File: src/rtl/r2mdc_stage_ctrl.sv
// Per-stage sequencer for one R2MDC pipeline stage: input handshake, twiddle address,
// commutator selects, delay-line enable and output framing including the end-of-frame flush.
module r2mdc_stage_ctrl #(
   parameter int LOG2N = 4,
   parameter int STAGE = 1
) (
   input  logic             clk,
   input  logic             rst_n,
   input  logic             in_valid,
   input  logic             in_sop,
   output logic             in_ready,
   output logic             bf_valid,
   output logic [LOG2N-2:0] tw_addr,
   output logic             in_sw_sel,
   output logic             dl_en,
   output logic             out_valid,
   output logic             out_sop,
   output logic             out_last,
   output logic             out_sw_sel,
   output logic             err
);

   localparam int W  = LOG2N - 1;
   localparam int D  = 2 ** (LOG2N - STAGE - 1);
   localparam int SB = LOG2N - STAGE - 1;

   localparam logic [W-1:0] ONE  = W'(1);
   localparam logic [W-1:0] DMAX = W'(D);
   localparam logic [W-1:0] DM1  = W'(D - 1);
   localparam logic [W-1:0] PM1  = W'((2 ** W) - 1);

   typedef enum logic [1:0] {
      IDLE,
      FILL,
      RUN,
      FLUSH
   } state_t;

   state_t         state, state_n;
   logic [W-1:0]   cnt, cnt_n;
   logic [W-1:0]   fill, fill_n;
   logic [W-1:0]   j, j_n;
   logic [W-1:0]   fcnt, fcnt_n;

   logic           accept;
   logic           issue;
   logic           emit;
   logic           flush;

   logic           bf_valid_n;
   logic [W-1:0]   tw_addr_n;
   logic           in_sw_sel_n;
   logic           dl_en_n;
   logic           out_valid_n;
   logic           out_sop_n;
   logic           out_last_n;
   logic           out_sw_sel_n;
   logic           err_n;

   assign in_ready = (state != FLUSH);
   assign accept   = in_valid & in_ready;

   // issue: an accepted pair enters the butterfly; emit: one output pair leaves the stage.
   always_comb begin
      state_n = state;
      cnt_n   = cnt;
      fill_n  = fill;
      fcnt_n  = fcnt;
      issue   = 1'b0;
      emit    = 1'b0;
      flush   = 1'b0;
      err_n   = 1'b0;

      case (state)
         IDLE: begin
            if (accept) begin
               if (in_sop) begin
                  issue   = 1'b1;
                  cnt_n   = ONE;
                  fill_n  = ONE;
                  state_n = (D == 1) ? RUN : FILL;
               end else begin
                  err_n = 1'b1;
               end
            end
         end
         FILL: begin
            if (accept) begin
               issue  = 1'b1;
               err_n  = in_sop;
               cnt_n  = cnt + ONE;
               fill_n = fill + ONE;
               if ((fill + ONE) == DMAX) begin
                  state_n = RUN;
               end
            end
         end
         RUN: begin
            if (accept) begin
               issue = 1'b1;
               emit  = 1'b1;
               err_n = in_sop;
               if (cnt == PM1) begin
                  cnt_n   = '0;
                  fcnt_n  = '0;
                  state_n = FLUSH;
               end else begin
                  cnt_n = cnt + ONE;
               end
            end
         end
         FLUSH: begin
            emit   = 1'b1;
            flush  = 1'b1;
            fcnt_n = fcnt + ONE;
            if (fcnt == DM1) begin
               state_n = IDLE;
            end
         end
         default: begin
            state_n = IDLE;
         end
      endcase

      bf_valid_n   = issue;
      dl_en_n      = issue | flush;
      tw_addr_n    = issue ? ((cnt & DM1) << STAGE) : '0;
      in_sw_sel_n  = issue & cnt[SB];
      out_valid_n  = emit;
      out_sw_sel_n = emit & j[SB];
      out_sop_n    = emit & (j == '0);
      out_last_n   = emit & (j == PM1);
      j_n          = emit ? (j + ONE) : j;
   end

   // All control outputs are registered so they line up with the datapath's registered pair.
   always_ff @(posedge clk or negedge rst_n) begin
      if (!rst_n) begin
         state      <= IDLE;
         cnt        <= '0;
         fill       <= '0;
         j          <= '0;
         fcnt       <= '0;
         bf_valid   <= 1'b0;
         tw_addr    <= '0;
         in_sw_sel  <= 1'b0;
         dl_en      <= 1'b0;
         out_valid  <= 1'b0;
         out_sop    <= 1'b0;
         out_last   <= 1'b0;
         out_sw_sel <= 1'b0;
         err        <= 1'b0;
      end else begin
         state      <= state_n;
         cnt        <= cnt_n;
         fill       <= fill_n;
         j          <= j_n;
         fcnt       <= fcnt_n;
         bf_valid   <= bf_valid_n;
         tw_addr    <= tw_addr_n;
         in_sw_sel  <= in_sw_sel_n;
         dl_en      <= dl_en_n;
         out_valid  <= out_valid_n;
         out_sop    <= out_sop_n;
         out_last   <= out_last_n;
         out_sw_sel <= out_sw_sel_n;
         err        <= err_n;
      end
   end

endmodule

File: config.mk
export PLATFORM = ihp-sg13g2
export DESIGN_NAME = r2mdc_stage_ctrl
export DESIGN_NICKNAME = d
export VERILOG_FILES = /design/src/rtl/r2mdc_stage_ctrl.sv
export SDC_FILE = /design/constraint.sdc
export NUM_CORES = 1
export LEC_CHECK = 0
export BUFFER_PORTS_ARGS = -buffer_cell sg13g2_buf_2
export CORE_AREA = 20 20 83 86
export CTS_CLUSTER_DIAMETER = 50
export DETAILED_ROUTE_END_ITERATION = 16
export DIE_AREA = 0 0 103 106
export PLACE_DENSITY = 0.83
export SETUP_SLACK_MARGIN = 0.5
export SLEW_MARGIN = 20
export SYNTH_ARGS = -nofsm -noshare
export SYNTH_HDL_FRONTEND = slang
export SYNTH_SLANG_ARGS = --single-unit
File: constraint.sdc
create_clock -name clk -period 1.05 [get_ports clk]
set_input_delay 0.105 -clock clk [delete_from_list [all_inputs] [get_ports clk]]
set_output_delay 0.105 -clock clk [all_outputs]
set_load 0.02 [all_outputs]
---- Yosys cells after proc, flatten, opt, wreduce, memory -nomap -nowiden ----
Cells that the tools add are included.
operators by class
  add/sub/neg operators ................... 4
  equal/unequal tests ..................... 15
  muxes and demuxes ....................... 30
  bitwise operators ....................... 6
  reduce and logical (&&, ||, !) cells .... 10
operators by type and width
  kind                                                             count
  3-bit two-way mux                                                9
  2-bit inequality test, second input constant                     8
  2-bit two-way mux                                                7
  3-bit by 1-bit adder with 3-bit output, second input constant    4
  3-bit one-hot mux with 2 select lines                            2
  3-bit == test, second input constant                             3
  3-bit one-hot mux with 3 select lines                            1
  2-bit one-hot mux with 4 select lines                            1
  1-bit two-way mux                                                7
  7-bit AND reduction                                              1
  1-bit one-hot mux with 2 select lines                            3
  1-bit bitwise AND                                                5
  5-bit AND reduction                                              1
  2-bit == test, second input constant                             2
  4-bit AND reduction                                              1
  2-bit nonzero test                                               2
  3-bit by 2-bit == test with 1-bit output, second input constant  1
  3-bit logical NOT                                                1
  3-bit AND reduction                                              1
  3-bit nonzero test                                               1
  2-bit by 1-bit == test with 1-bit output, second input constant  1
  2-bit logical NOT                                                1
  2-bit OR reduction                                               1
  1-bit bitwise OR                                                 1
word-level totals
  register bits after elaboration ......... 25
  input port bits ......................... 4
  output and inout bits ................... 12
  word-level logic and storage cells ...... 79

---- Logic depth before layout (Yosys ltp) ----
Gate-level depths: netlist of run 1.
  word-level depth ........................ 5
  gate-level depth with buffers ........... 6
  gate-level depth less buffers ........... 5

---- Worst setup path after synthesis of run 1 ----
No wires, ideal clock.
  path type ............................... flip-flop to flip-flop
  from .................................... register state[0]
  to ...................................... register cnt[2]
  setup time .............................. 119 ps
  arrival ................................. 827 ps
  data required time ...................... 931 ps
  setup slack ............................. 104 ps
  stages on the path, launching flop included .. 6
  path buffers ............................ 1
  period minus slack after synthesis ...... 946 ps
  path through ............................ dfrbpq_1 buf_16 or3_1 nand3_1 or4_1 nand3_1
on the way
  word-level cells in the longest chain between the ends .. 4
  elaborated cells on any way between the ends .. 12
  classes of those cells .................. 7 x eq/ne; 1 x mux; 1 x bitwise; 3 x reduce/logical
ends and longest elaborated chain
  what                             RTL line  source
  start: declaration               39        state_t state, state_n;
  start signal: assignment         154       state <= state_n;
  2-bit inequality test            60        assign in_ready = (state != FLUSH);
  1-bit bitwise AND                61        assign accept = in_valid & in_ready;
  2-bit inequality test (no line)  -
  5-bit AND reduction (no line)    -
  end signal: assignment           155       cnt <= cnt_n;
  end: declaration                 40        logic [W-1:0] cnt, cnt_n;
Parallel ways exist; a longest one is shown, timed or not.
A chain may end at the register's enable or synchronous reset.

---- Final worst setup path of run 1 ----
  from .................................... register state[1]
  to ...................................... register cnt[2]
The elaborated chain is that of the path after synthesis.

==> qor.csv, run 1 <==
metric,value,unit
regToRegStartpoint,state[1],
cts_hold_buf,0,
max-cap-violations,0,
wl_metal3,1456,um
worst_setup_hold_path_clk_slew,0.07,ns
fin_crit_sh,82.02,%
wire_per_inst,22.70,um
layout.cells.most_common,sg13g2_buf_1,
post-route-min-period,0.8612,ns
max_slew.worst_pin.slew,0.2127,ns
preCtsSetupSlack,0.1435,ns
clock_skew,0.004942,ns
parity_gate_share_of_the_synthesized_area_counting_xor_and_xnor_cells,3.704,%
cp.arrival,0.94,ns
placed_area,2077,sq um
globalRouteTotalUtil,4.450,%
initial_core_util,51.92,%
hold_path_class,primary input to flop,
p_total,3.684,mW
io_buffer_count,14,
finalWeightedCongestion,0.4830,
wl,3427,um
finalSetupViolCount,0,
hold_ws,0.1270,ns
critPathSlowestCell,sg13g2_dfrbpq_2,
design.portCount,16,
floorplan.die.height,106,um
placement_rows,16,
final_hold_viol_count,0,
yosys-mux-area-fraction,0,%
synth.largest_area_cell,sg13g2_dfrbpq_1,
dp_hpwl,2189,um
route.detailed.vias_per_inst,5.781,
cts.path.max_buffers,2,
insertedDiodeCount,0,
grt.overflow.total,0,
maxClockFrequency,1161,MHz
metal4WireLength,169,um
areaGrowthSynthToFinish,28.80,%
final_design_area_no_fill,2524,sq um
worstPathBufferInverterCount,2,
ys_warn_count,1,
tap-cell-count,0,
vias,873,
overall_die_area,10920,sq um
synth_comb_area_leader,simple AND/OR/NAND/NOR gates,
cts_root_buf,sg13g2_buf_2,
clk-insertion-delay-late,0.20,ns
power_per_cell_area,1460,nW/um^2
ctsHtreeMaxLevel,2,
critical_path.reg2reg.endpoint,cnt[2],
power.ir.vdd_worst,10.04,mV
die_width,103,um
r2r_setup_slk,0.19,ns
critical_path_depth,6,
timing.critical_path.to_type,flop,
syn_area,1960,sq um
layout.nets,154,
timing.final.max_slew_violations,0,
grt_antenna_before_repair,0,
cpLargestDelayFamily,simple AND/OR/NAND/NOR gates,
synth_compound_area_share,10.45,%
critical_path.cell_chain,or3_1 -> nand3_1 -> buf_4 -> buf_2 -> nand2_1 -> nand3_1,
worstSetupStartpoint,state[1],
timing.slew.headroom,91.52,%
drv_fanout,0,
synth_sequential_area_ratio,60.01,%
drt_iter0_drc,71,
power_leakage,98.09,nW
cpPeakStageDelay,0.21,ns
synth_cells,105,
layout-drive-gt1-share,35.10,%
drt_drc_violations_left,0,
coreArea,3774,sq um
worst_setup_path_start_kind,flop,
synth_cell_type_count,28,
top_cells_by_area_synth,"sg13g2_dfrbpq_1 (60%), sg13g2_nand2_1 (4.8%), sg13g2_xnor2_1 (3.0%), sg13g2_inv_1 (2.8%), sg13g2_a21oi_1 (2.8%)",
critical_path_required,1.13,ns
clock_tree_from_tritoncts,built,
status,"complete, no violations",
largest_net_degree_at_the_start_of_global_routing,9,
metal2Wirelength,1801,um
clock_sink_count,24,
rsz0062_at_grt,yes,
crit_type,flop to flop,
syn-num-nets,109,
grt_pass1_wl,5306,um
detail_route.first_pass.iterations,4,
mostFrequentLayoutCells,"sg13g2_buf_1 (21), sg13g2_buf_2 (14), sg13g2_dfrbpq_2 (13)",
synth.avg_cell_area,18.66,sq um
tritoncts.num_buffers,5,
topRoutingLayerUsed,Metal4,
first_global_vias,880,
cp-endpoint,cnt[2],
tns_setup,0,ns
critical_path.most_common_cell,sg13g2_nand3_1,
setup_ws,0.1888,ns
netlist.area_leader.share,60.01,%
synth_simple_gate_area_share,18.43,%
ys_ff_latch,24,
ant_nets,0,
crit_path_max_fanout,5,
reg2reg_depth,6,
[tightest hold or removal path, delay by kind of cell]
| kind | cells | cell delay, ns |
|---|---|---|
| buffers and inverters | 1 | 0.07 |
| AOI/OAI and AO/OA | 1 | 0.07 |
| and+or+nand+nor | 1 | 0.04 |
[final cells by class]
type,count,area [sq um]
timing repair buffer,41,506.2
sequential,24,1199
multi-input combinational,66,675.0
tie,1,7.258
clock buffer,8,67.13
inverter,11,68.95
fill,181,1250
[worst min-delay path by stage]
| stage | from | endpoint | slack (ns) | cells after the start |
|---|---|---|---|---|
| 6_report | in_sop | err | 0.13 | 3 |
| 5_1_grt | rst_n | j[0] | 0.11 | 1 |
| 4_1_cts | in_sop | err | 0.11 | 3 |
| 3_5_place_dp | j[2] | out_sop | 0.28 | 1 |
| 3_3_place_gp | j[2] | out_sop | 0.28 | 1 |
| 2_1_floorplan | rst_n | bf_valid | 0.20 | 0 |
[power by group]
group,switching [mW],internal [mW]
logic,0.649,0.733
clock network,0.182,0.127
registers,0.183,1.81
[cell usage after synthesis, drive strengths merged]
cell type  number
and2            3
nand2          14
or2             2
nand4           1
nand3b          1
buf             3
dfrbpq         24
a21oi           6
xor2            1
xnor2           4
tielo           1
o21ai           5
nor2            5
or3             1
nor3            1
a22oi           5
nand3           6
nor4            2
or4             1
nor2b           2
a21o            4
inv            11
nand2b          2
[registers in the layout (all words and copies together), names as in the netlist, 2 cells and up]
signal,flops
j,3
fcnt,3
fill,3
state,2
cnt,3
tw_addr,2
[layer usage]
metal	global-route usage, %	up-vias
Metal5	0	-
Metal4	0	0
Metal2	12.00	378
Metal3	6.616	34
Metal1	-	461
[metrics by stage]
| stage | util, % | std cells |
|---|---|---|
| final | 66.88 | 151 |
| after CTS | 61.92 | 146 |
| after global routing | 66.88 | 151 |
| after floorplan | - | 105 |
| after detailed placement | 55.05 | 124 |
| after global placement | 55.05 | 124 |
[repair_timing]
| item | in CTS | in global routing |
|---|---|---|
| gates resized for setup | 19 | 18 |
| pin swaps | 11 | 2 |
| endpoints found under the setup margin | 35 | 35 |
| setup buffers | 14 | 5 |
[kinds of logic after synthesis]
group	Yosys count
buf+inv	14
compound gates	20
other cells	1
xor+xnor	5
flops	24
simple gates	41
No activity file was read; power rests on OpenSTA's default activity.
==> run 2: changes to the inputs <==
==> constraint.sdc (replaced) <==
create_clock -name clk -period 0.8 [get_ports clk]
set_input_delay 0.08 -clock clk [delete_from_list [all_inputs] [get_ports clk]]
set_output_delay 0.08 -clock clk [all_outputs]
set_load 0.02 [all_outputs]
==> qor.csv, run 2 (synthesized netlist as in run 1, its figures left out) <==
metric,value,unit,change
max_slew.worst_pin.slew,0.1712,ns,was 0.2127 ns
clk-insertion-delay-late,0.20,ns,about the same
violations,setup timing,,
hold_ws,0.09428,ns,was 0.1270 ns
post-route-min-period,0.8595,ns,was 0.8612 ns
wl,3565,um,was 3427 um
place.detailed.instances,137,,was 124
wire_per_inst,22.85,um,was 22.70 um
worst_setup_path_start_kind,flop,,unchanged
cp.arrival,0.94,ns,about the same
timing.critical_path.to_type,flop,,unchanged
finalWeightedCongestion,0.4835,,was 0.4830
fin_crit_sh,107.4,%,was 82.02%
areaGrowthSynthToFinish,34.35,%,was 28.80%
max-cap-violations,0,,unchanged
crit_path_max_fanout,5,,unchanged
grt_pass1_wl,5752,um,was 5306 um
initial_core_util,51.92,%,unchanged
critical_path.most_common_cell,sg13g2_nand3_1,,unchanged
vias,867,,was 873
timing.slew.headroom,93.17,%,was 91.52%
finalSetupViolCount,7,,was 0
p_total,5.063,mW,was 3.684 mW
floorplan.die.height,106,um,unchanged
globalRouteTotalUtil,4.903,%,was 4.450%
layout.cells.most_common,sg13g2_buf_1,,unchanged
cts.path.max_buffers,2,,unchanged
wl_metal3,1341,um,was 1456 um
power_leakage,95.44,nW,was 98.09 nW
metal2Wirelength,2093,um,was 1801 um
ant_nets,0,,unchanged
critical_path.cell_chain,or3_1 -> nand3_1 -> buf_4 -> or4_1 -> nand3_1,,was or3_1 -> nand3_1 -> buf_4 -> buf_2 -> nand2_1 -> nand3_1
critPathSlowestCell,sg13g2_dfrbpq_2,,unchanged
die_width,103,um,unchanged
placed_area,2194,sq um,was 2077 sq um
coreArea,3774,sq um,unchanged
clock_sink_count,24,,unchanged
final_hold_viol_count,0,,unchanged
mostFrequentLayoutCells,"sg13g2_buf_1 (23), sg13g2_buf_2 (15), sg13g2_dfrbpq_1 (15)",,"was sg13g2_buf_1 (21), sg13g2_buf_2 (14), sg13g2_dfrbpq_2 (13)"
first_global_vias,901,,was 880
largest_net_degree_at_the_start_of_global_routing,9,,unchanged
power_per_cell_area,1923,nW/um^2,was 1460 nW/um^2
finalNonFillerCells,156,,was 151
worst_setup_hold_path_clk_slew,0.07,ns,about the same
tritoncts.num_buffers,5,,unchanged
rsz0062_at_grt,yes,,unchanged
layout.nets,159,,was 154
drt_drc_violations_left,0,,unchanged
cpPeakStageDelay,0.23,ns,was 0.21 ns
drt_iter0_drc,67,,was 71
drv_fanout,0,,unchanged
tns_setup,-0.1649,ns,was 0 ns
grt_antenna_before_repair,0,,unchanged
metal4WireLength,128,um,was 169 um
setup_ws,-0.05946,ns,was 0.1888 ns
detail_route.first_pass.iterations,4,,unchanged
overall_die_area,10920,sq um,unchanged
io_buffer_count,14,,unchanged
post-route-util,69.76,%,was 66.88%
cts_root_buf,sg13g2_buf_2,,unchanged
maxClockFrequency,1164,MHz,was 1161 MHz
ctsHtreeMaxLevel,2,,unchanged
tap-cell-count,0,,unchanged
layout-drive-gt1-share,33.33,%,was 35.10%
grt.overflow.total,0,,unchanged
insertedDiodeCount,0,,unchanged
status,finished with violations,,"was complete, no violations"
dp_hpwl,2463,um,was 2189 um
route.detailed.vias_per_inst,5.558,,was 5.781
final_design_area_no_fill,2633,sq um,was 2524 sq um
hold_path_class,primary input to flop,,unchanged
clock_skew,0.007951,ns,was 0.004942 ns
power.ir.vdd_worst,15.31,mV,was 10.04 mV
placement_rows,16,,unchanged
timing.final.max_slew_violations,0,,unchanged
critical_path_required,0.88,ns,was 1.13 ns
clock_tree_from_tritoncts,built,,unchanged
preCtsSetupSlack,-0.08373,ns,was 0.1435 ns
design.portCount,16,,unchanged
crit_type,flop to flop,,unchanged
-- run 2: changes by cell type in the layout (fill, tap and decap cells not counted), sizes merged --
| cell | change |
|---|---|
| buf | +5 |
-- run 2: where the power goes --
part | internal, mW | switching [mW] | total [mW]
registers | 2.36 | 0.242 | 2.60
clock network | 0.167 | 0.252 | 0.419
logic | 1.13 | 0.909 | 2.04
-- run 2: worst paths after layout --
check,from,cells after the start,endpoint,slack [ns]
setup reg to reg,state[1],5,cnt[2],-0.06
hold reg to reg,j[2],1,out_sop,0.31
hold / removal,in_sop,3,err,0.09
max in group asynchronous,rst_n,2,tw_addr[1],0.49
min in group asynchronous,rst_n,1,fcnt[1],0.12
setup / recovery,state[1],5,cnt[2],-0.06
-- run 2: layout make-up --
class,count,area (sq um)
sequential,24,1192
timing repair buffer,46,616.9
fill,163,1141
clock buffer,8,67.13
multi-input combinational,66,682.2
inverter,11,67.13
tie,1,7.258
-- run 2: metal layers --
metal	vias to the layer above	GRT usage, %	part of all wire (%)
Metal1	467	-	-
Metal4	2	0.3218	3.6
Metal5	-	0	0.056
Metal2	378	13.79	59
Metal3	20	6.649	38
-- run 2: worst max-delay path, delay by kind of cell (launching register included) --
kind / cells / cell delay, ns
buffers and inverters: 1 / 0.12
DFF: 1 / 0.23
and+or+nand+nor: 4 / 0.41
-- run 2: timing repair --
item	4_1_cts	5_1_grt
resized for setup	23	14
hold buffers	0	0
pin swaps	9	2
setup endpoints to repair	52	35
setup buffers	10	1
==> run 3: changes to the inputs <==
--- a/config.mk
+++ b/config.mk
@@ -10,6 +10,7 @@
 export CTS_CLUSTER_DIAMETER = 50
 export DETAILED_ROUTE_END_ITERATION = 16
 export DIE_AREA = 0 0 103 106
+export MAX_ROUTING_LAYER = Metal4
 export PLACE_DENSITY = 0.83
 export SETUP_SLACK_MARGIN = 0.5
 export SLEW_MARGIN = 20
==> qor.csv, run 3 (synthesized netlist as in run 1, its figures left out) <==
metric,value,unit,change
insertedDiodeCount,0,,unchanged
post-route-util,69.76,%,unchanged
detail_route.first_pass.iterations,4,,unchanged
placement_rows,16,,unchanged
drt_iter0_drc,43,,was 67
wire_per_inst,22.90,um,was 22.85 um
globalRouteTotalUtil,6.890,%,was 4.903%
hold_path_class,primary input to flop,,unchanged
violations,setup timing,,unchanged
crit_type,flop to flop,,unchanged
largest_net_degree_at_the_start_of_global_routing,9,,unchanged
timing.final.max_slew_violations,0,,unchanged
clock_sink_count,24,,unchanged
setup_ws,-0.06160,ns,was -0.05946 ns
layout.cells.most_common,sg13g2_buf_1,,unchanged
finalNonFillerCells,156,,unchanged
vias,875,,was 867
cts_root_buf,sg13g2_buf_2,,unchanged
total_area_of_multi_input_combinational_cells,682.2,sq um,unchanged
power.net_switching,1.404,mW,about the same
drv_fanout,0,,unchanged
crit_path_max_fanout,5,,unchanged
clock_skew,0.008585,ns,was 0.007951 ns
timing.slew.headroom,93.47,%,was 93.17%
first_global_vias,909,,was 901
wl,3573,um,was 3565 um
r2r_setup_slk,-0.06,ns,about the same
finalWeightedCongestion,0.5943,,was 0.4835
placed_area,2194,sq um,unchanged
drt_drc_violations_left,0,,unchanged
cts_hold_buf,0,,unchanged
place.detailed.instances,137,,unchanged
power_per_cell_area,1923,nW/um^2,about the same
preCtsSetupSlack,-0.08373,ns,unchanged
initial_core_util,51.92,%,unchanged
final_design_area_no_fill,2633,sq um,unchanged
tap-cell-count,0,,unchanged
floorplan.die.height,106,um,unchanged
p_sw_share,27.74,%,was 27.73%
fin_crit_sh,107.7,%,was 107.4%
grt_pass1_wl,5767,um,was 5752 um
io_buffer_count,14,,unchanged
rsz0062_at_grt,yes,,unchanged
worst_setup_path_start_kind,flop,,unchanged
mostFrequentLayoutCells,"sg13g2_buf_1 (23), sg13g2_buf_2 (15), sg13g2_dfrbpq_1 (15)",,unchanged
cts.path.max_buffers,2,,unchanged
design.portCount,16,,unchanged
p_clk_share,8.3,%,about the same
max-cap-violations,0,,unchanged
cell_internal_pwr,3.659,mW,about the same
areaGrowthSynthToFinish,34.35,%,unchanged
cp.arrival,0.95,ns,was 0.94 ns
ant_nets,0,,unchanged
layout.nets,159,,unchanged
power_frac_seq,51.5,%,was 51.4%
tritoncts.num_buffers,5,,unchanged
regToRegStartpoint,state[1],,unchanged
route.detailed.vias_per_inst,5.609,,was 5.558
grt.overflow.total,0,,unchanged
worst_setup_hold_path_clk_slew,0.07,ns,about the same
layout-drive-gt1-share,33.33,%,unchanged
power.ir.vdd_worst,15.34,mV,was 15.31 mV
grt_antenna_before_repair,0,,unchanged
timing.critical_path.to_type,flop,,unchanged
max_slew.worst_pin.slew,0.1638,ns,was 0.1712 ns
post-route-min-period,0.8616,ns,was 0.8595 ns
holdCritStartpoint,in_sop,,unchanged
cells_on_worst_hold_path,3,,unchanged
maxClockFrequency,1161,MHz,was 1164 MHz
ff_latch_area,1192,sq um,unchanged
reg2reg_depth,5,,unchanged
die_width,103,um,unchanged
fillers,163,,unchanged
tns_setup,-0.1698,ns,was -0.1649 ns
dp_hpwl,2463,um,unchanged
critical_path_required,0.89,ns,was 0.88 ns
ctsHtreeMaxLevel,2,,unchanged
power_leakage,95.44,nW,unchanged
critical_path.reg2reg.endpoint,cnt[2],,unchanged
clock_tree_from_tritoncts,built,,unchanged
final_hold_viol_count,0,,unchanged
hold_path_end,err,,unchanged
comb_power_share,40.2,%,was 40.3%
finalSetupViolCount,8,,was 7
clk-insertion-delay-late,0.21,ns,was 0.20 ns
overall_die_area,10920,sq um,unchanged
coreArea,3774,sq um,unchanged
status,finished with violations,,unchanged
run 3: cell counts in the layout (fill, tap and decap cells not counted):
No cell type changed its count.
run 3: through the flow:
step                power (mW)  hold WS [ns]
global placement         3.903        0.2828
global route             5.351       0.06862
CTS                      4.812       0.09681
detailed placement       3.983        0.2877
floorplan                3.536        0.1735
finish                   5.063       0.08993
run 3: layout make-up:
cell class	instances	share of cell area (%)
flip-flops and latches	24	45.28
inverters	11	2.550
multi-input cells	66	25.91
repair buffers	46	23.43
tie cells	1	0.2757
clock buffers	8	2.550
run 3: worst max-delay path: stages (launching register included):
cell,delay [ns]
sg13g2_dfrbpq_2,0.23
sg13g2_or3_1,0.10
sg13g2_nand3_1,0.09
sg13g2_buf_4,0.12
sg13g2_or4_1,0.17
sg13g2_nand3_1,0.05
run 3: metal layers:
layer / GRT usage [%] / up-vias / wire length [um]
Metal1: - / 468 / -
Metal4: 0.3218 / 0 / 114
Metal3: 6.616 / 18 / 1360
Metal2: 13.84 / 389 / 2098
Metal5: - / - / 0
run 3: what timing repair did:
action / 4_1_cts / 5_1_grt
setup buffers: 10 / 1
gates resized for setup: 23 / 14
pin swaps: 9 / 2
endpoints found under the setup margin: 52 / 35
run 3: worst max-delay path by stage:
stage / cells past startpoint / endpoint / slack, ns / start
finish: 5 / cnt[2] / -0.06 / state[1]
global route: 6 / cnt[1] / -0.10 / state[0]
CTS: 6 / cnt[1] / -0.03 / state[1]
detailed placement: 4 / cnt[1] / -0.08 / state[1]
global placement: 4 / cnt[1] / -0.05 / state[1]
floorplan: 5 / cnt[1] / -0.11 / state[0]
run 3: power groups by stage:
stage	clock, mW	sequential [mW]	combinational (mW)
after floorplan	0	2.65	0.882
after global placement	0	2.54	1.37
after detailed placement	0	2.56	1.42
after CTS	0.420	2.57	1.82
after global routing	0.489	2.64	2.22
final	0.421	2.61	2.03
